### src/rtl/cpu_ctrl_pkg.sv
// Shared encodings for the hardwired CPU control unit: opcodes, ALU codes,
// sequencer mode/step encodings and the instruction-class enum.
// Latency: n/a (declarations only). Backpressure: n/a.
package cpu_ctrl_pkg;

  localparam int OPCODE_W = 5;
  localparam int NSTEP_W  = 3;

  typedef logic [OPCODE_W-1:0] opcode_t;
  typedef logic [NSTEP_W-1:0]  step_t;

  // Opcodes as found in IR[31:27]
  localparam opcode_t OP_LD   = 5'd0;
  localparam opcode_t OP_LDI  = 5'd1;
  localparam opcode_t OP_ST   = 5'd2;
  localparam opcode_t OP_ADD  = 5'd3;
  localparam opcode_t OP_SUB  = 5'd4;
  localparam opcode_t OP_AND  = 5'd5;
  localparam opcode_t OP_OR   = 5'd6;
  localparam opcode_t OP_SHR  = 5'd7;
  localparam opcode_t OP_SHRA = 5'd8;
  localparam opcode_t OP_SHL  = 5'd9;
  localparam opcode_t OP_ROR  = 5'd10;
  localparam opcode_t OP_ROL  = 5'd11;
  localparam opcode_t OP_ADDI = 5'd12;
  localparam opcode_t OP_ANDI = 5'd13;
  localparam opcode_t OP_ORI  = 5'd14;
  localparam opcode_t OP_MUL  = 5'd15;
  localparam opcode_t OP_DIV  = 5'd16;
  localparam opcode_t OP_NEG  = 5'd17;
  localparam opcode_t OP_NOT  = 5'd18;
  localparam opcode_t OP_BRX  = 5'd19;
  localparam opcode_t OP_JR   = 5'd20;
  localparam opcode_t OP_IN   = 5'd22;
  localparam opcode_t OP_OUT  = 5'd23;
  localparam opcode_t OP_MFHI = 5'd24;
  localparam opcode_t OP_MFLO = 5'd25;
  localparam opcode_t OP_NOP  = 5'd26;
  localparam opcode_t OP_HALT = 5'd27;

  // ALU operation code used for address/offset arithmetic
  localparam opcode_t ALU_ADD = 5'd3;

  typedef enum logic [1:0] {
    MODE_RESET = 2'd0,
    MODE_EXEC  = 2'd1,
    MODE_HALT  = 2'd2
  } mode_e;

  localparam step_t STEP_T0 = 3'd0;
  localparam step_t STEP_T1 = 3'd1;
  localparam step_t STEP_T2 = 3'd2;
  localparam step_t STEP_T3 = 3'd3;
  localparam step_t STEP_T4 = 3'd4;
  localparam step_t STEP_T5 = 3'd5;
  localparam step_t STEP_T6 = 3'd6;
  localparam step_t STEP_T7 = 3'd7;

  typedef enum logic [3:0] {
    CLS_ALU3     = 4'd0,
    CLS_IMM      = 4'd1,
    CLS_LD       = 4'd2,
    CLS_LDI      = 4'd3,
    CLS_ST       = 4'd4,
    CLS_MULDIV   = 4'd5,
    CLS_UNARY    = 4'd6,
    CLS_BR       = 4'd7,
    CLS_ONE_STEP = 4'd8,
    CLS_NOP      = 4'd9,
    CLS_HALT     = 4'd10
  } opclass_e;

endpackage

### src/rtl/control_unit_opclass_decode.sv
// Maps an opcode to its instruction class and the index of its final step.
// Latency: combinational. Backpressure: none.
// Ports: opcode in (IR[31:27]); op_class out (class enum); last_step out (T2..T7).
module opclass_decode
  import cpu_ctrl_pkg::*;
(
  input  logic [OPCODE_W-1:0] opcode,
  output opclass_e            op_class,
  output logic [NSTEP_W-1:0]  last_step
);

  always_comb begin
    op_class = CLS_NOP;
    case (opcode)
      OP_LD:   op_class = CLS_LD;
      OP_LDI:  op_class = CLS_LDI;
      OP_ST:   op_class = CLS_ST;
      OP_ADD, OP_SUB, OP_AND, OP_OR, OP_SHR, OP_SHRA, OP_SHL, OP_ROR, OP_ROL:
               op_class = CLS_ALU3;
      OP_ADDI, OP_ANDI, OP_ORI:
               op_class = CLS_IMM;
      OP_MUL, OP_DIV:
               op_class = CLS_MULDIV;
      OP_NEG, OP_NOT:
               op_class = CLS_UNARY;
      OP_BRX:  op_class = CLS_BR;
      OP_JR, OP_IN, OP_OUT, OP_MFHI, OP_MFLO:
               op_class = CLS_ONE_STEP;
      OP_HALT: op_class = CLS_HALT;
      default: op_class = CLS_NOP;   // nop and unassigned opcodes
    endcase
  end

  always_comb begin
    last_step = STEP_T2;
    case (op_class)
      CLS_ALU3, CLS_IMM, CLS_LDI: last_step = STEP_T5;
      CLS_LD, CLS_ST:             last_step = STEP_T7;
      CLS_MULDIV, CLS_BR:         last_step = STEP_T6;
      CLS_UNARY:                  last_step = STEP_T4;
      CLS_ONE_STEP:               last_step = STEP_T3;
      default:                    last_step = STEP_T2;
    endcase
  end

endmodule

### src/rtl/control_unit.sv
// Moore sequencer generating every datapath control strobe: fetch T0-T2, execute T3-T7.
// Latency: strobes are combinational from the registered {mode, step}; one step per clk.
// Backpressure: none; stop is honoured only at an instruction's last step.
// Ports: clk, clr (sync active-low), stop, IR, branch_flag in; bus drivers, register
// loads, memory strobes, select/encode controls, operation[4:0] and Run out.
module control_unit
  import cpu_ctrl_pkg::*;
(
  input  logic        clk,
  input  logic        clr,
  input  logic        stop,
  input  logic [31:0] IR,
  input  logic        branch_flag,
  output logic        PCout,
  output logic        ZHighout,
  output logic        ZLowout,
  output logic        HIout,
  output logic        LOout,
  output logic        InPortout,
  output logic        Cout,
  output logic        MDRout,
  output logic        MARin,
  output logic        PCin,
  output logic        MDRin,
  output logic        IRin,
  output logic        Yin,
  output logic        IncPC,
  output logic        Read,
  output logic        Write,
  output logic        HIin,
  output logic        LOin,
  output logic        ZHIin,
  output logic        ZLOin,
  output logic        CONin,
  output logic        OutPortin,
  output logic        Gra,
  output logic        Grb,
  output logic        Grc,
  output logic        Rin,
  output logic        Rout,
  output logic        BAout,
  output logic [4:0]  operation,
  output logic        Run
);

  logic [OPCODE_W-1:0] opcode;
  assign opcode = IR[31 -: OPCODE_W];

  // Operand fields are consumed by the datapath, not by the sequencer.
  logic unused_ir;
  assign unused_ir = ^IR[31-OPCODE_W:0];

  mode_e              mode_q, mode_d;
  logic [NSTEP_W-1:0] step_q, step_d;
  opclass_e           op_class;
  logic [NSTEP_W-1:0] last_step;

  opclass_decode u_decode (
    .opcode    (opcode),
    .op_class  (op_class),
    .last_step (last_step)
  );

  // Next state. The T2 decision (nop/halt) reads the opcode presented on IR
  // during that step.
  always_comb begin
    mode_d = mode_q;
    step_d = step_q;
    case (mode_q)
      MODE_RESET: begin
        mode_d = MODE_EXEC;
        step_d = STEP_T0;
      end
      MODE_EXEC: begin
        if (step_q == last_step) begin
          step_d = STEP_T0;
          if (op_class == CLS_HALT || stop) mode_d = MODE_HALT;
        end else begin
          step_d = step_q + 1'b1;
        end
      end
      MODE_HALT: begin
        mode_d = MODE_HALT;
        step_d = STEP_T0;
      end
      default: begin
        mode_d = MODE_RESET;
        step_d = STEP_T0;
      end
    endcase
  end

  always_ff @(posedge clk) begin
    if (!clr) begin
      mode_q <= MODE_RESET;
      step_q <= STEP_T0;
    end else begin
      mode_q <= mode_d;
      step_q <= step_d;
    end
  end

  // Strobe decode; everything stays low outside EXEC.
  always_comb begin
    {PCout, ZHighout, ZLowout, HIout, LOout, InPortout, Cout, MDRout,
     MARin, PCin, MDRin, IRin, Yin, IncPC, Read, Write, HIin, LOin,
     ZHIin, ZLOin, CONin, OutPortin, Gra, Grb, Grc, Rin, Rout, BAout} = '0;
    operation = '0;
    Run       = (mode_q == MODE_EXEC);

    if (mode_q == MODE_EXEC) begin
      case (step_q)
        STEP_T0: begin PCout = 1'b1; MARin = 1'b1; IncPC = 1'b1; ZLOin = 1'b1; end
        STEP_T1: begin ZLowout = 1'b1; PCin = 1'b1; Read = 1'b1; MDRin = 1'b1; end
        STEP_T2: begin MDRout = 1'b1; IRin = 1'b1; end
        default: begin
          case (op_class)
            CLS_ALU3, CLS_IMM: begin
              case (step_q)
                STEP_T3: begin Grb = 1'b1; Rout = 1'b1; Yin = 1'b1; end
                STEP_T4: begin
                  // Immediate forms take the second operand from the C field
                  if (op_class == CLS_IMM) begin
                    Cout = 1'b1;
                  end else begin
                    Grc  = 1'b1;
                    Rout = 1'b1;
                  end
                  operation = opcode;
                  ZLOin     = 1'b1;
                end
                STEP_T5: begin ZLowout = 1'b1; Gra = 1'b1; Rin = 1'b1; end
                default: ;
              endcase
            end
            CLS_LD, CLS_LDI, CLS_ST: begin
              // Shared effective-address computation: base (or 0 via BAout) + C
              case (step_q)
                STEP_T3: begin Grb = 1'b1; BAout = 1'b1; Yin = 1'b1; end
                STEP_T4: begin Cout = 1'b1; operation = ALU_ADD; ZLOin = 1'b1; end
                STEP_T5: begin
                  ZLowout = 1'b1;
                  if (op_class == CLS_LDI) begin
                    Gra = 1'b1;
                    Rin = 1'b1;
                  end else begin
                    MARin = 1'b1;
                  end
                end
                STEP_T6: begin
                  MDRin = 1'b1;
                  // Loads pull from memory; stores leave Read low so MDR takes the bus
                  if (op_class == CLS_LD) begin
                    Read = 1'b1;
                  end else begin
                    Gra  = 1'b1;
                    Rout = 1'b1;
                  end
                end
                STEP_T7: begin
                  if (op_class == CLS_LD) begin
                    MDRout = 1'b1;
                    Gra    = 1'b1;
                    Rin    = 1'b1;
                  end else begin
                    Write = 1'b1;
                  end
                end
                default: ;
              endcase
            end
            CLS_MULDIV: begin
              case (step_q)
                STEP_T3: begin Gra = 1'b1; Rout = 1'b1; Yin = 1'b1; end
                STEP_T4: begin
                  Grb = 1'b1; Rout = 1'b1; operation = opcode; ZHIin = 1'b1; ZLOin = 1'b1;
                end
                STEP_T5: begin ZLowout = 1'b1; LOin = 1'b1; end
                STEP_T6: begin ZHighout = 1'b1; HIin = 1'b1; end
                default: ;
              endcase
            end
            CLS_UNARY: begin
              case (step_q)
                STEP_T3: begin Grb = 1'b1; Rout = 1'b1; operation = opcode; ZLOin = 1'b1; end
                STEP_T4: begin ZLowout = 1'b1; Gra = 1'b1; Rin = 1'b1; end
                default: ;
              endcase
            end
            CLS_BR: begin
              case (step_q)
                STEP_T3: begin Gra = 1'b1; Rout = 1'b1; CONin = 1'b1; end
                STEP_T4: begin PCout = 1'b1; Yin = 1'b1; end
                STEP_T5: begin Cout = 1'b1; operation = ALU_ADD; ZLOin = 1'b1; end
                STEP_T6: begin ZLowout = 1'b1; PCin = branch_flag; end
                default: ;
              endcase
            end
            CLS_ONE_STEP: begin
              if (step_q == STEP_T3) begin
                case (opcode)
                  OP_JR:   begin Gra = 1'b1; Rout = 1'b1; PCin = 1'b1; end
                  OP_IN:   begin InPortout = 1'b1; Gra = 1'b1; Rin = 1'b1; end
                  OP_OUT:  begin Gra = 1'b1; Rout = 1'b1; OutPortin = 1'b1; end
                  OP_MFHI: begin HIout = 1'b1; Gra = 1'b1; Rin = 1'b1; end
                  OP_MFLO: begin LOout = 1'b1; Gra = 1'b1; Rin = 1'b1; end
                  default: ;
                endcase
              end
            end
            default: ;
          endcase
        end
      endcase
    end
  end

endmodule

### config.mk
export PLATFORM = asap7
export DESIGN_NAME = control_unit
export DESIGN_NICKNAME = d
export VERILOG_FILES = /design/src/rtl/cpu_ctrl_pkg.sv /design/src/rtl/control_unit_opclass_decode.sv /design/src/rtl/control_unit.sv
export SDC_FILE = /design/constraint.sdc
export NUM_CORES = 1
export LEC_CHECK = 0
export ABC_AREA = 0
export BUFFER_PORTS_ARGS = -buffer_cell BUFx3_ASAP7_75t_R
export CELL_PAD_IN_SITES_DETAIL_PLACEMENT = 2
export CELL_PAD_IN_SITES_GLOBAL_PLACEMENT = 2
export CORE_MARGIN = 0.5
export CORE_UTILIZATION = 24
export CORNER = WC
export CTS_CLUSTER_SIZE = 10
export DETAILED_ROUTE_END_ITERATION = 10
export PLACE_DENSITY_LB_ADDON = 0.1
export SETUP_SLACK_MARGIN = 20.0
export SLEW_MARGIN = 20
export SYNTH_ARGS = -nofsm -noshare
export SYNTH_HDL_FRONTEND = slang
export SYNTH_SLANG_ARGS = --single-unit
### constraint.sdc
# times in ps, capacitances in fF
create_clock -name clk -period 520 [get_ports clk]
set_input_delay 130 -clock clk [delete_from_list [all_inputs] [get_ports clk]]
set_output_delay 130 -clock clk [all_outputs]
set_load 1 [all_outputs]
==> Word-level counts from Yosys, hierarchy flattened <==
Memories as Yosys holds them, arrays and structs flattened.
Index checks and enable logic that the tools add are counted.
{ "word_totals": {"register_bits": 5, "romBits": 176, "inputBits": 36, "memories": 2} }
{ "memory_table": {"columns": ["memory", "words", "width", "rd", "rd_ports_with_merged_regs", "wr", "line_no", "rtl"], "rows": [
  ["(name not given)", 32, 4, 1, 0, 0, "control_unit_opclass_decode.sv:14", "case (opcode)"],
  ["(name not given)", 16, 3, 1, 0, 0, "control_unit_opclass_decode.sv:36", "case (op_class)"]
]} }
{ "classes": {"addsub": 1, "eq_ne": 26, "mux": 127, "bitwise": 2, "n_reduce_logical": 21} }
{ "ops": {"columns": ["cell", "n"], "rows": [
  ["1-bit 2-to-1 mux", 97],
  ["1-bit case mux with 2 select lines", 13],
  ["5-bit == test, second input constant", 5],
  ["5-bit 2-to-1 mux", 4],
  ["5-bit case mux with 4 select lines", 1],
  ["4-bit by 3-bit == test with 1-bit output, second input constant", 4],
  ["2-bit OR reduction", 8],
  ["3-bit OR reduction", 5],
  ["3-bit == test, second input constant", 4],
  ["1-bit case mux with 3 select lines", 4],
  ["6-bit OR reduction", 2],
  ["1-bit case mux with 5 select lines", 2],
  ["4-bit by 2-bit == test with 1-bit output, second input constant", 2],
  ["4-bit == test, second input constant", 2],
  ["2-bit 2-to-1 mux", 4],
  ["3-bit by 2-bit == test with 1-bit output, second input constant", 2],
  ["2-bit case mux with 3 select lines", 1],
  ["5-bit OR reduction", 1],
  ["4-bit by 1-bit == test with 1-bit output, second input constant", 1],
  ["4-bit zero test", 1],
  ["2-bit by 1-bit inequality test with 1-bit output, second input constant", 2],
  ["1-bit case mux with 4 select lines", 1],
  ["3-bit by 1-bit adder with 3-bit output, second input constant", 1],
  ["3-bit by 1-bit == test with 1-bit output, second input constant", 1],
  ["other kinds (8)", 9]
]} }

==> Logic depth before layout (Yosys ltp) <==
Gate-level depths: netlist of the first run.
{ "logic_depth": {"ltp_word": 7, "mapped_depth": 8} }

==> Modules after synthesis <==
A second synthesis of the first run with hierarchy kept.
{ "hier_totals": {"cells_unflattened": 166, "hier_area_um2": 17.336} }
{ "by_module_without_submodules": {"columns": ["mod", "n_inst", "cells_each", "area_each_um2", "seq_area_each_um2"], "rows": [
  ["control_unit", 1, 138, 14.667, 1.458],
  ["opclass_decode", 1, 28, 2.668, 0.000]
]} }

==> Least setup slack after synthesis of the first run <==
OpenSTA, ideal clock, no wires.
{ "synth_path": {"kind": "input -> output", "from": "in IR[30]", "to": "out Rout", "arrival_time_ps": 387.8, "t_required_ps": 390.0, "path_slack_ps": 2.2, "stages": 7, "n_path_buf": 2, "cell_sequence": "BUFx6f > AND4x1 > BUFx6f > AOI21x1 > OA211x2 > OR4x1 > OA21x2"} }
{ "synth_via": {"elab_chain_len": 7} }
{ "synth_rtl": {"columns": ["element", "line_no", "rtl"], "rows": [
  ["from (decl)", "control_unit.sv:12", "input logic [31:0] IR,"],
  ["memory read 32 x 4 bit or 5-bit == test (tied branches)", null, null],
  ["4-bit by 1-bit == test with 1-bit output, or another cell as far along", "control_unit.sv:117, control_unit.sv:123", null],
  ["1-bit 2-to-1 mux (on tied branches)", "control_unit.sv:123, control_unit.sv:153, control_unit.sv:201", null],
  ["1-bit case mux with 2 select lines, or another cell as far along", "control_unit.sv:119", "case (step_q)"],
  ["1-bit case mux with 5 select lines (*)", "control_unit.sv:117", "case (op_class)"],
  ["1-bit 2-to-1 mux (*)", "control_unit.sv:112", "case (step_q)"],
  ["1-bit 2-to-1 mux (*)", "control_unit.sv:111", "if (mode_q == MODE_EXEC) begin"],
  ["to (decl)", "control_unit.sv:40", "output logic Rout,"]
]} }
Every way passes the cells marked *; elsewhere a longest branch is shown, timed or not.

==> Worst setup path after layout of the first run <==
{ "layout_path": {"from": "in IR[28]", "to": "out Rout"} }
Same word-level chain as after synthesis.

==> flow_metrics.py, run 1 <==
metrics = {
    "clocking": {
        "cts_buffer_depth": 2,
        "clkSinkCount": 5,
        "cts_root_buffer": "BUFx2_ASAP7_75t_R",
        "clk_pin_slew_ps": 19,
        "clock_latency_ps": 54,
        "cts.htree.levels": 1,
        "cts-hold-fix-buffers": 0,
        "tritoncts": "done",
        "cts_inserted_buffers": 3,
    },
    "pwr": {
        "power.leakage_nw": 548,
        "max-vdd-ir-drop_v": 0.000538,
        "clockPowerShare_pct": 18.8,
        "netSwitchingFraction_pct": 35.9,
        "p_comb_share_pct": 62.5,
        "power.share.sequential_pct": 18.7,
        "net-switching-power_w": 0.0000188,
        "power_density_nw_per_um2": 1660,
        "internal_power_w": 0.0000329,
    },
    "sta": {
        "hold_viol": 0,
        "max_clock_freq_mhz": 1850,
        "slew-limit-headroom_pct": 79.8,
        "timing.setup.tns_ps": -108,
        "post-route-min-period_ps": 540,
        "worstMarginPinSlew_ps": 64.6,
        "timing.final.crit_share_pct": 104,
        "grt_setup_unrepaired": "true",
        "setup_ws_ps": -20.1,
        "finClkSkew_ps": 2.75,
        "finalSetupViolCount": 8,
        "report.final.slew_viol_count": 0,
    },
    "finish": {
        "diodes": 0,
        "area_delta_synth_final_pct": 65.5,
        "fin_util_pct": 41.2,
        "post_route_cells_drive_above_1_share_pct": 72.4,
        "stdcell_count": 339,
        "nets": 312,
        "design_area_sq_um": 31.5,
    },
    "logic_synthesis": {
        "synthCells": 180,
        "synth.top_cell.area_share_pct": 11.5,
        "ys_async_sr_fraction_pct": 0,
        "synth-seq-cells": 5,
        "syn-num-nets": 216,
        "synth_area_per_cell_sq_um": 0.106,
        "synth.lib_cells_used.distinct": 35,
        "synth_sequential_area_ratio_pct": 7.66,
        "ys.warnings.count": 1,
        "synth_area_sq_um": 19.0,
        "ys_top_cells_by_area": "AND2x2_ASAP7_75t_R, AND3x1_ASAP7_75t_R, OA21x2_ASAP7_75t_R",
        "synth_common_cells": "AND2x2_ASAP7_75t_R, AND3x1_ASAP7_75t_R, OA21x2_ASAP7_75t_R",
        "synth_top_cell_by_area": "AND2x2_ASAP7_75t_R",
        "dominantRegCellSynth": "DFFHQNx1_ASAP7_75t_R",
    },
    "run_status": {
        "violations": "setup timing",
        "result_of_the_run": "finished, violations left",
    },
    "detailed_routing": {
        "drt_drc_violations_left": 0,
        "via_per_inst": 6.15,
        "avgRoutedWirePerCell_um": 1.97,
        "wirelength_um": 667,
        "drt_pass1_iterations": 2,
        "drtIter0Drc": 31,
        "antenna_violating_nets_left": 0,
        "dr_total_vias": 2084,
    },
    "worst_setup_path": {
        "crit_path_cell_chain": "BUFx12f -> AND4x2 -> AOI21x1 -> OA211x2 -> OR4x1 -> OA21x2 -> BUFx3",
        "cp-start-kind": "input pin",
        "worst-setup-path-type": "input pin to primary output",
        "timing.critical_path.slowest_stage_cell": "AND4x2_ASAP7_75t_R",
        "max_stage_delay_ps": 68,
        "critical_path_peak_fanout": 5,
        "cp_data_arrival_time_ps": 410,
        "crit_family": "simple AND/OR/NAND/NOR gates",
        "timing.critical_path.to_type": "primary output",
        "critical_path_buf_inv_count": 2,
        "required_time_at_the_endpoint_of_the_critical_path_ps": 390,
    },
    "grt": {
        "grtUsagem4_pct": 1.12,
        "grtUsagem2_pct": 18.7,
        "global_route_wire_length_before_repair_um": 1050,
        "grt_peak_use_layer": "M2",
        "grt.total_usage_pct": 8.16,
        "first_global_vias": 2105,
        "global_route.overflow_total": 0,
        "pin_count_of_the_biggest_net_entering_global_routing": 13,
        "m3_usage_pct": 18.1,
    },
    "place": {
        "port_buffers": 42,
        "place_hpwl_um": 527,
        "placed_cells": 318,
        "placement.cell_area_sq_um": 27.1,
        "gp_congestion": 0.552,
    },
    "die": {
        "die_height_um": 9.91,
        "initial_core_util_pct": 24.9,
        "pin_count": 70,
        "die-width_um": 9.91,
        "placement_rows": 32,
        "fp.coreArea_sq_um": 76.5,
        "die_area_sq_um": 98.1,
    },
    "run": {
        "maxCapViolations": 0,
    },
    "min_path": {
        "hold_path_class": "input pin to flip-flop",
    },
}
state kept, by name, summed over array words and instances (netlist names):
| register | flops |
|---|---|
| step_q | 3 |
| mode_q | 2 |
worst paths after layout:
check,startpoint,endpoint,slack (ps),cells after the start
hold / removal,clr,mode_q[1]$_SDFFE_PN0P_,114,2
hold reg to reg,mode_q[1]$_SDFFE_PN0P_,mode_q[1]$_SDFFE_PN0P_,124,2
setup reg to reg,step_q[1]$_SDFF_PP0_,mode_q[0]$_SDFFE_PN0P_,198,7
setup / recovery,IR[28],Rout,-20,7
power by group through the flow:
| stage | clock, W | sequential, W | combinational (W) |
|---|---|---|---|
| 3_3_place_gp | 0 | 0.00000997 | 0.0000268 |
| 2_1_floorplan | 0 | 0.00000991 | 0.0000184 |
| 5_1_grt | 0.0000106 | 0.00000976 | 0.0000341 |
| 3_5_place_dp | 0 | 0.00000997 | 0.0000273 |
| 6_report | 0.00000985 | 0.00000976 | 0.0000327 |
| 4_1_cts | 0.00000987 | 0.00000974 | 0.0000308 |
metrics by stage:
step	setup WS, ps	hold WS (ps)	total power [W]
2_1_floorplan	5.65	127	0.0000283
3_3_place_gp	-43.3	118	0.0000368
3_5_place_dp	-45.6	119	0.0000372
4_1_cts	-27.7	114	0.0000504
5_1_grt	-25.9	113	0.0000545
6_report	-20.1	114	0.0000523
per-layer routing:
layer,routed length [um],vias up
M1,-,839
M2,281,1151
M3,341,74
M4,32,18
M5,11,2
M6,0,0
M7,0,-
kinds of logic after synthesis:
logic type	count (synthesis)	share of synthesized area, %
DFF	5	7.66
xor gates and xnor gates	5	4.21
AOI/OAI and AO/OA	55	34.2
buffers and inverters	28	11.8
and+or+nand+nor	87	42.1
area by class of cell:
class                      count  area, sq um
clock buffer                   4        0.292
tap                           64         1.87
fill                         501         45.0
inverter                       9        0.525
timing repair buffer         110         10.5
sequential                     5         1.46
multi-input combinational    147         16.9
layout by cell type (no fill, tap or decap), types with 2 or more instances in the layout:
master | synthesis | final
BUFx2_ASAP7_75t_R | 7 | 46
BUFx3_ASAP7_75t_R | 7 | 46
AND2x2_ASAP7_75t_R | 25 | 18
AND3x1_ASAP7_75t_R | 25 | 18
OA21x2_ASAP7_75t_R | 17 | 17
BUFx6f_ASAP7_75t_R | 4 | 13
AO21x1_ASAP7_75t_R | 12 | 12
NOR2x1_ASAP7_75t_R | 11 | 8
AND4x1_ASAP7_75t_R | 9 | 8
AND2x4_ASAP7_75t_R | 0 | 7
OA211x2_ASAP7_75t_R | 6 | 6
BUFx4f_ASAP7_75t_R | 1 | 6
AND3x4_ASAP7_75t_R | 1 | 5
NAND2x1_ASAP7_75t_R | 6 | 5
DFFHQNx1_ASAP7_75t_R | 5 | 5
INVx1_ASAP7_75t_R | 7 | 4
AO32x1_ASAP7_75t_R | 4 | 4
OR2x2_ASAP7_75t_R | 5 | 4
NOR2x2_ASAP7_75t_R | 0 | 3
AND3x2_ASAP7_75t_R | 0 | 3
AOI211x1_ASAP7_75t_R | 3 | 3
AOI21x1_ASAP7_75t_R | 3 | 3
XNOR2x2_ASAP7_75t_R | 3 | 3
BUFx12f_ASAP7_75t_R | 0 | 3
INVx2_ASAP7_75t_R | 2 | 2
XOR2x2_ASAP7_75t_R | 2 | 2
INVx3_ASAP7_75t_R | 0 | 2
OA31x2_ASAP7_75t_R | 2 | 2
OR4x1_ASAP7_75t_R | 2 | 2
what timing repair did:
action | in CTS | in global routing
endpoints found under the setup margin | 27 | 23
setup buffers | 11 | 6
resized for setup | 51 | 20
pin swaps | 18 | 14
No activity file was read; power rests on OpenSTA's default activity.
==> inputs of run 2 (changes only) <==
--- a/config.mk
+++ b/config.mk
@@ -7,13 +7,14 @@
 export LEC_CHECK = 0
 export ABC_AREA = 0
 export BUFFER_PORTS_ARGS = -buffer_cell BUFx3_ASAP7_75t_R
-export CELL_PAD_IN_SITES_DETAIL_PLACEMENT = 2
-export CELL_PAD_IN_SITES_GLOBAL_PLACEMENT = 2
+export CELL_PAD_IN_SITES_DETAIL_PLACEMENT = 1
+export CELL_PAD_IN_SITES_GLOBAL_PLACEMENT = 1
 export CORE_MARGIN = 0.5
-export CORE_UTILIZATION = 24
+export CORE_UTILIZATION = 31
 export CORNER = WC
 export CTS_CLUSTER_SIZE = 10
 export DETAILED_ROUTE_END_ITERATION = 10
+export GPL_TIMING_DRIVEN = 0
 export PLACE_DENSITY_LB_ADDON = 0.1
 export SETUP_SLACK_MARGIN = 20.0
 export SLEW_MARGIN = 20
==> run 2 against run 1 <==
Register-to-register slack worse by 23 ps; final area decreased by 4.9%; critical path depth rose by 1; fmax shrank 1.5%; the run still ends with setup timing unresolved; worst hold slack better by 16 ps.
==> flow_metrics.py, run 2 (synthesized netlist as in run 1, its figures left out) <==
metrics = {
    "die": {
        "fp.coreArea_sq_um": 58.8,
        "die_height_um": 8.84,
        "die_area_sq_um": 78.1,
        "die-width_um": 8.84,
        "pin_count": 70,
        "initial_core_util_pct": 32.4,
        "placement_rows": 28,
    },
    "place": {
        "port_buffers": 40,
        "gp_congestion": 0.519,
        "dp_worst_setup_slack_ps": -73.6,
        "placed_cells": 276,
        "place_hpwl_um": 444,
    },
    "pwr": {
        "power_density_nw_per_um2": 1690,
        "finalPower_w": 0.0000506,
        "net-switching-power_w": 0.0000178,
        "power.share.sequential_pct": 19.4,
        "p_comb_share_pct": 61.8,
        "internal_power_w": 0.0000322,
        "power.leakage_nw": 531,
        "clockPowerShare_pct": 18.8,
        "max-vdd-ir-drop_v": 0.000353,
        "netSwitchingFraction_pct": 35.3,
    },
    "finish": {
        "layout.area.seq_sq_um": 1.46,
        "area_delta_synth_final_pct": 57.4,
        "mostFrequentLayoutCells": "BUFx3_ASAP7_75t_R, BUFx2_ASAP7_75t_R, AND3x1_ASAP7_75t_R, AND2x2_ASAP7_75t_R, OA21x2_ASAP7_75t_R",
        "post_route_cells_drive_above_1_share_pct": 68.8,
        "nets": 290,
        "regMostFlops": "step_q",
        "commonest_non_fill_non_tap_cell_in_the_layout": "BUFx3_ASAP7_75t_R",
        "largest_registers": "step_q (3), mode_q (2)",
        "stdcell_count": 309,
        "multi_input_area_sq_um": 16.5,
        "diodes": 0,
        "largest_reg_flops": 3,
        "fillers": 444,
    },
    "min_path": {
        "hold_path_class": "input pin to flip-flop",
        "worstHoldEndpoint": "step_q[1]$_SDFF_PP0_",
        "depth_of_the_worst_hold_timing_path": 3,
        "worst_hold_startpoint": "clr",
    },
    "detailed_routing": {
        "drt_pass1_iterations": 4,
        "wirelength_um": 597,
        "avgRoutedWirePerCell_um": 1.93,
        "drtIter0Drc": 55,
        "drt_drc_violations_left": 0,
        "via_per_inst": 6.47,
        "antenna_violating_nets_left": 0,
        "dr_total_vias": 1998,
    },
    "clocking": {
        "cts_root_buffer": "BUFx2_ASAP7_75t_R",
        "cts_inserted_buffers": 3,
        "clock_latency_ps": 51,
        "cts.htree.levels": 1,
        "clk_pin_slew_ps": 18,
        "clkSinkCount": 5,
        "cts_buffer_depth": 2,
        "tritoncts": "done",
    },
    "worst_setup_path": {
        "critical_path_peak_fanout": 6,
        "crit_path_cell_chain": "BUFx12f -> BUFx12f -> XOR2x2 -> AND3x4 -> AO32x1 -> OR2x2 -> OA31x2 -> BUFx3",
        "timing.critical_path.slowest_stage_cell": "AND3x4_ASAP7_75t_R",
        "timing.reg2reg.worst_path_depth": 7,
        "regToRegEndpoint": "mode_q[1]$_SDFFE_PN0P_",
        "timing.critical_path.to_type": "primary output",
        "required_time_at_the_endpoint_of_the_critical_path_ps": 390,
        "cp_data_arrival_time_ps": 419,
        "cp-start-kind": "input pin",
        "timing.critical_path.mode_cell": "BUFx12f_ASAP7_75t_R",
        "max_stage_delay_ps": 45,
        "worst-setup-path-type": "input pin to primary output",
        "crit-reg2reg-launch": "step_q[1]$_SDFF_PP0_",
        "reg2reg_setup_slack_ps": 175,
    },
    "sta": {
        "finalSetupViolCount": 13,
        "finClkSkew_ps": 2.17,
        "timing.final.crit_share_pct": 105,
        "max_clock_freq_mhz": 1820,
        "setup_ws_ps": -28.6,
        "slew-limit-headroom_pct": 76.8,
        "worstMarginPinSlew_ps": 74.1,
        "hold_viol": 0,
        "grt_setup_unrepaired": "true",
        "final.hold.worst_slack_ps": 130,
        "report.final.slew_viol_count": 0,
        "post-route-min-period_ps": 549,
    },
    "run_status": {
        "result_of_the_run": "finished, violations left",
        "violations": "setup timing",
    },
    "grt": {
        "global_route_wire_length_before_repair_um": 918,
        "first_global_vias": 1890,
        "global_route.overflow_total": 0,
        "grt.total_usage_pct": 9.22,
        "pin_count_of_the_biggest_net_entering_global_routing": 12,
    },
    "run": {
        "maxCapViolations": 0,
    },
}
-- run 2: power by group through the flow --
stage | registers, W | logic (W) | clock network, W
after floorplan | 0.00000991 | 0.0000184 | 0
after global placement | 0.00000993 | 0.0000239 | 0
after detailed placement | 0.00000994 | 0.0000242 | 0
after CTS | 0.00000977 | 0.0000290 | 0.00000963
after global routing | 0.00000981 | 0.0000325 | 0.0000100
final | 0.00000981 | 0.0000313 | 0.00000950
-- run 2: area by class of cell --
class / instances / share of cell area, %
Clock buffer: 4 / 0.973
Timing Repair Buffer: 71 / 22.8
Multi-Input combinational cell: 147 / 55.2
Inverter: 9 / 1.65
Buffer: 17 / 9.10
Sequential cell: 5 / 4.87
Tap cell: 56 / 5.45
-- run 2: critical path, delay by kind of cell --
kind            cells  cell delay [ps]
xor+xnor            1               45
compound gates      2               82
buf+inv             3               74
simple gates        2               85
-- run 2: repair_timing --
item	in CTS	in global routing
setup buffers	20	11
endpoints found under the setup margin	25	24
gates resized for setup	39	21
pin swaps	15	16
hold endpoints to repair	0	0
hold buffers	0	0
-- run 2: how the worst max path moves through the flow --
stage | startpoint | endpoint | cells past startpoint
2_1_floorplan | IR[30] | Rout | 7
3_3_place_gp | IR[28] | Gra | 7
3_5_place_dp | IR[28] | Gra | 7
4_1_cts | IR[27] | Gra | 8
5_1_grt | IR[27] | Gra | 8
6_report | IR[27] | Gra | 8
-- run 2: per-layer routing --
metal	global-route usage (%)	vias up	wire length, um
M4	2.08	16	40
M3	20.2	118	304
M2	20.5	1070	242
M7	0	-	0
M1	-	794	-
M5	1.17	0	11
M6	0	0	0
-- run 2: through the flow --
step | cell area, sq um | util (%) | TNS [ps]
2_1_floorplan | 19.4 | - | 0
3_3_place_gp | 24.6 | 41.8 | -706
3_5_place_dp | 24.6 | 41.8 | -753
4_1_cts | 28.3 | 48.1 | -270
5_1_grt | 30.0 | 51.0 | -325
6_report | 30.0 | 51.0 | -242
==> inputs of run 3 (changes only) <==
--- a/config.mk
+++ b/config.mk
@@ -7,15 +7,13 @@
 export LEC_CHECK = 0
 export ABC_AREA = 0
 export BUFFER_PORTS_ARGS = -buffer_cell BUFx3_ASAP7_75t_R
-export CELL_PAD_IN_SITES_DETAIL_PLACEMENT = 1
-export CELL_PAD_IN_SITES_GLOBAL_PLACEMENT = 1
 export CORE_MARGIN = 0.5
-export CORE_UTILIZATION = 31
+export CORE_UTILIZATION = 44
 export CORNER = WC
 export CTS_CLUSTER_SIZE = 10
 export DETAILED_ROUTE_END_ITERATION = 10
 export GPL_TIMING_DRIVEN = 0
-export PLACE_DENSITY_LB_ADDON = 0.1
+export PLACE_DENSITY = 0.79
 export SETUP_SLACK_MARGIN = 20.0
 export SLEW_MARGIN = 20
 export SYNTH_ARGS = -nofsm -noshare
==> run 3 against run 2 <==
The run still ends with setup timing unresolved; via count rose by 3.4%; non-clock buffer count up 6; clock skew rose by 0.17 ps; flip-flop and latch count is the same; global-route usage is 1.9 points higher; sequential share of layout area about the same; worst hold slack got worse by 2.1 ps; clock-buffer cell count stayed put; final area grew 0.92%; largest cell class unchanged.
==> flow_metrics.py, run 3 (synthesized netlist as in run 1, its figures left out) <==
metrics = {
    "finish": {
        "fillers": 219,
        "multi_input_area_sq_um": 16.7,
        "regMostFlops": "step_q",
        "largest_registers": "step_q (3), mode_q (2)",
        "post_route_cells_drive_above_1_share_pct": 69.9,
        "nets": 296,
        "diodes": 0,
        "largest_reg_flops": 3,
        "area_delta_synth_final_pct": 58.8,
        "stdcell_count": 307,
        "layout.area.seq_sq_um": 1.46,
        "mostFrequentLayoutCells": "BUFx3_ASAP7_75t_R, BUFx2_ASAP7_75t_R, AND3x1_ASAP7_75t_R",
        "commonest_non_fill_non_tap_cell_in_the_layout": "BUFx3_ASAP7_75t_R",
    },
    "clocking": {
        "clk_pin_slew_ps": 18,
        "cts_root_buffer": "BUFx2_ASAP7_75t_R",
        "cts_inserted_buffers": 3,
        "cts.htree.levels": 1,
        "tritoncts": "done",
        "clkSinkCount": 5,
        "cts_buffer_depth": 2,
        "cts-hold-fix-buffers": 0,
        "clock_latency_ps": 52,
    },
    "sta": {
        "slew-limit-headroom_pct": 77.3,
        "finalSetupViolCount": 17,
        "post-route-min-period_ps": 549,
        "grt_setup_unrepaired": "true",
        "timing.final.crit_share_pct": 106,
        "setup_ws_ps": -29.3,
        "finClkSkew_ps": 2.34,
        "max_clock_freq_mhz": 1820,
        "hold_viol": 0,
        "timing.setup.tns_ps": -307,
        "worstMarginPinSlew_ps": 72.6,
        "final.hold.worst_slack_ps": 128,
        "report.final.slew_viol_count": 0,
    },
    "detailed_routing": {
        "via_per_inst": 6.73,
        "antenna_violating_nets_left": 0,
        "wirelength_um": 544,
        "dr_total_vias": 2065,
        "avgRoutedWirePerCell_um": 1.77,
        "drtIter0Drc": 33,
        "drt_pass1_iterations": 2,
        "drt_drc_violations_left": 0,
    },
    "run_status": {
        "violations": "setup timing",
        "result_of_the_run": "finished, violations left",
    },
    "grt": {
        "first_global_vias": 1807,
        "grt.total_usage_pct": 11.1,
        "global_route_wire_length_before_repair_um": 821,
        "pin_count_of_the_biggest_net_entering_global_routing": 11,
        "global_route.overflow_total": 0,
    },
    "worst_setup_path": {
        "timing.critical_path.slowest_stage_cell": "OA211x2_ASAP7_75t_R",
        "crit-reg2reg-launch": "step_q[1]$_SDFF_PP0_",
        "critical_path_peak_fanout": 7,
        "reg2reg_setup_slack_ps": 187,
        "cp_data_arrival_time_ps": 419,
        "crit_path_cell_chain": "BUFx12f -> AND4x1 -> BUFx6f -> AOI21x1 -> OA211x2 -> OR4x1 -> OA21x2 -> BUFx3",
        "crit_family": "compound AO/OA/AOI/OAI gates",
        "critical_path_buf_inv_count": 3,
        "timing.reg2reg.worst_path_depth": 6,
        "worst-setup-path-type": "input pin to primary output",
        "required_time_at_the_endpoint_of_the_critical_path_ps": 390,
        "cp-start-kind": "input pin",
        "regToRegEndpoint": "step_q[1]$_SDFF_PP0_",
        "timing.critical_path.to_type": "primary output",
        "max_stage_delay_ps": 56,
    },
    "die": {
        "initial_core_util_pct": 45.0,
        "die-width_um": 7.58,
        "placement_rows": 24,
        "fp.coreArea_sq_um": 42.3,
        "die_height_um": 7.58,
        "pin_count": 70,
        "die_area_sq_um": 57.4,
    },
    "place": {
        "placed_cells": 268,
        "port_buffers": 40,
        "place_hpwl_um": 353,
        "gp_congestion": 0.478,
    },
    "pwr": {
        "power_density_nw_per_um2": 1680,
        "max-vdd-ir-drop_v": 0.000465,
        "power.leakage_nw": 536,
    },
    "min_path": {
        "worstHoldEndpoint": "step_q[1]$_SDFF_PP0_",
        "worst_hold_startpoint": "clr",
        "hold_path_class": "input pin to flip-flop",
        "depth_of_the_worst_hold_timing_path": 3,
    },
    "run": {
        "maxCapViolations": 0,
    },
}
run 3: worst max path at each step:
stage	from	to	depth (start not counted)
after floorplan	IR[30]	Rout	7
after global placement	IR[28]	Gra	7
after detailed placement	IR[28]	Gra	7
after CTS	IR[30]	Rout	8
after global routing	IR[27]	Rout	8
final	IR[27]	Rout	8
run 3: cell type report:
| cell class | instances | area share, % |
|---|---|---|
| plain buffers | 19 | 9.21 |
| clock buffers | 4 | 0.964 |
| inverters | 9 | 1.69 |
| multi-input cells | 147 | 55.3 |
| flip-flops and latches | 5 | 4.82 |
| well taps | 48 | 4.63 |
| repair buffers | 75 | 23.4 |
run 3: power breakdown:
part | internal (W) | switching [W] | total (W)
registers | 0.00000943 | 0.000000363 | 0.00000980
logic | 0.0000170 | 0.0000140 | 0.0000315
clock network | 0.00000599 | 0.00000360 | 0.00000959
run 3: timing repair:
action                                 4_1_cts  5_1_grt
gates resized for setup                     46       15
setup buffers                               23       12
setup endpoints to repair                   23       24
endpoints found under the hold margin        0        0
pin swaps                                   21       19
run 3: tightest hold or removal path, stage by stage:
cell	delay, ps
BUFx3_ASAP7_75t_R	25
AND3x1_ASAP7_75t_R	22
OA21x2_ASAP7_75t_R	23
run 3: routing by layer:
| layer | track usage, % | routed length (um) | up-vias |
|---|---|---|---|
| M7 | 0 | 0 | - |
| M6 | 0 | 0 | 0 |
| M5 | 1.60 | 9 | 0 |
| M4 | 2.11 | 59 | 21 |
| M3 | 24.2 | 291 | 170 |
| M2 | 25.2 | 183 | 1068 |
| M1 | - | - | 806 |
run 3: per-stage QoR:
stage	instance area, sq um	power, W	util, %	worst slack [ps]
floorplan	19.4	0.0000283	-	5.65
global placement	24.3	0.0000335	57.5	-62.3
detailed placement	24.3	0.0000336	57.5	-58.6
CTS	28.7	0.0000486	67.8	-37.1
global route	30.2	0.0000524	71.4	-35.8
finish	30.2	0.0000509	71.4	-29.3
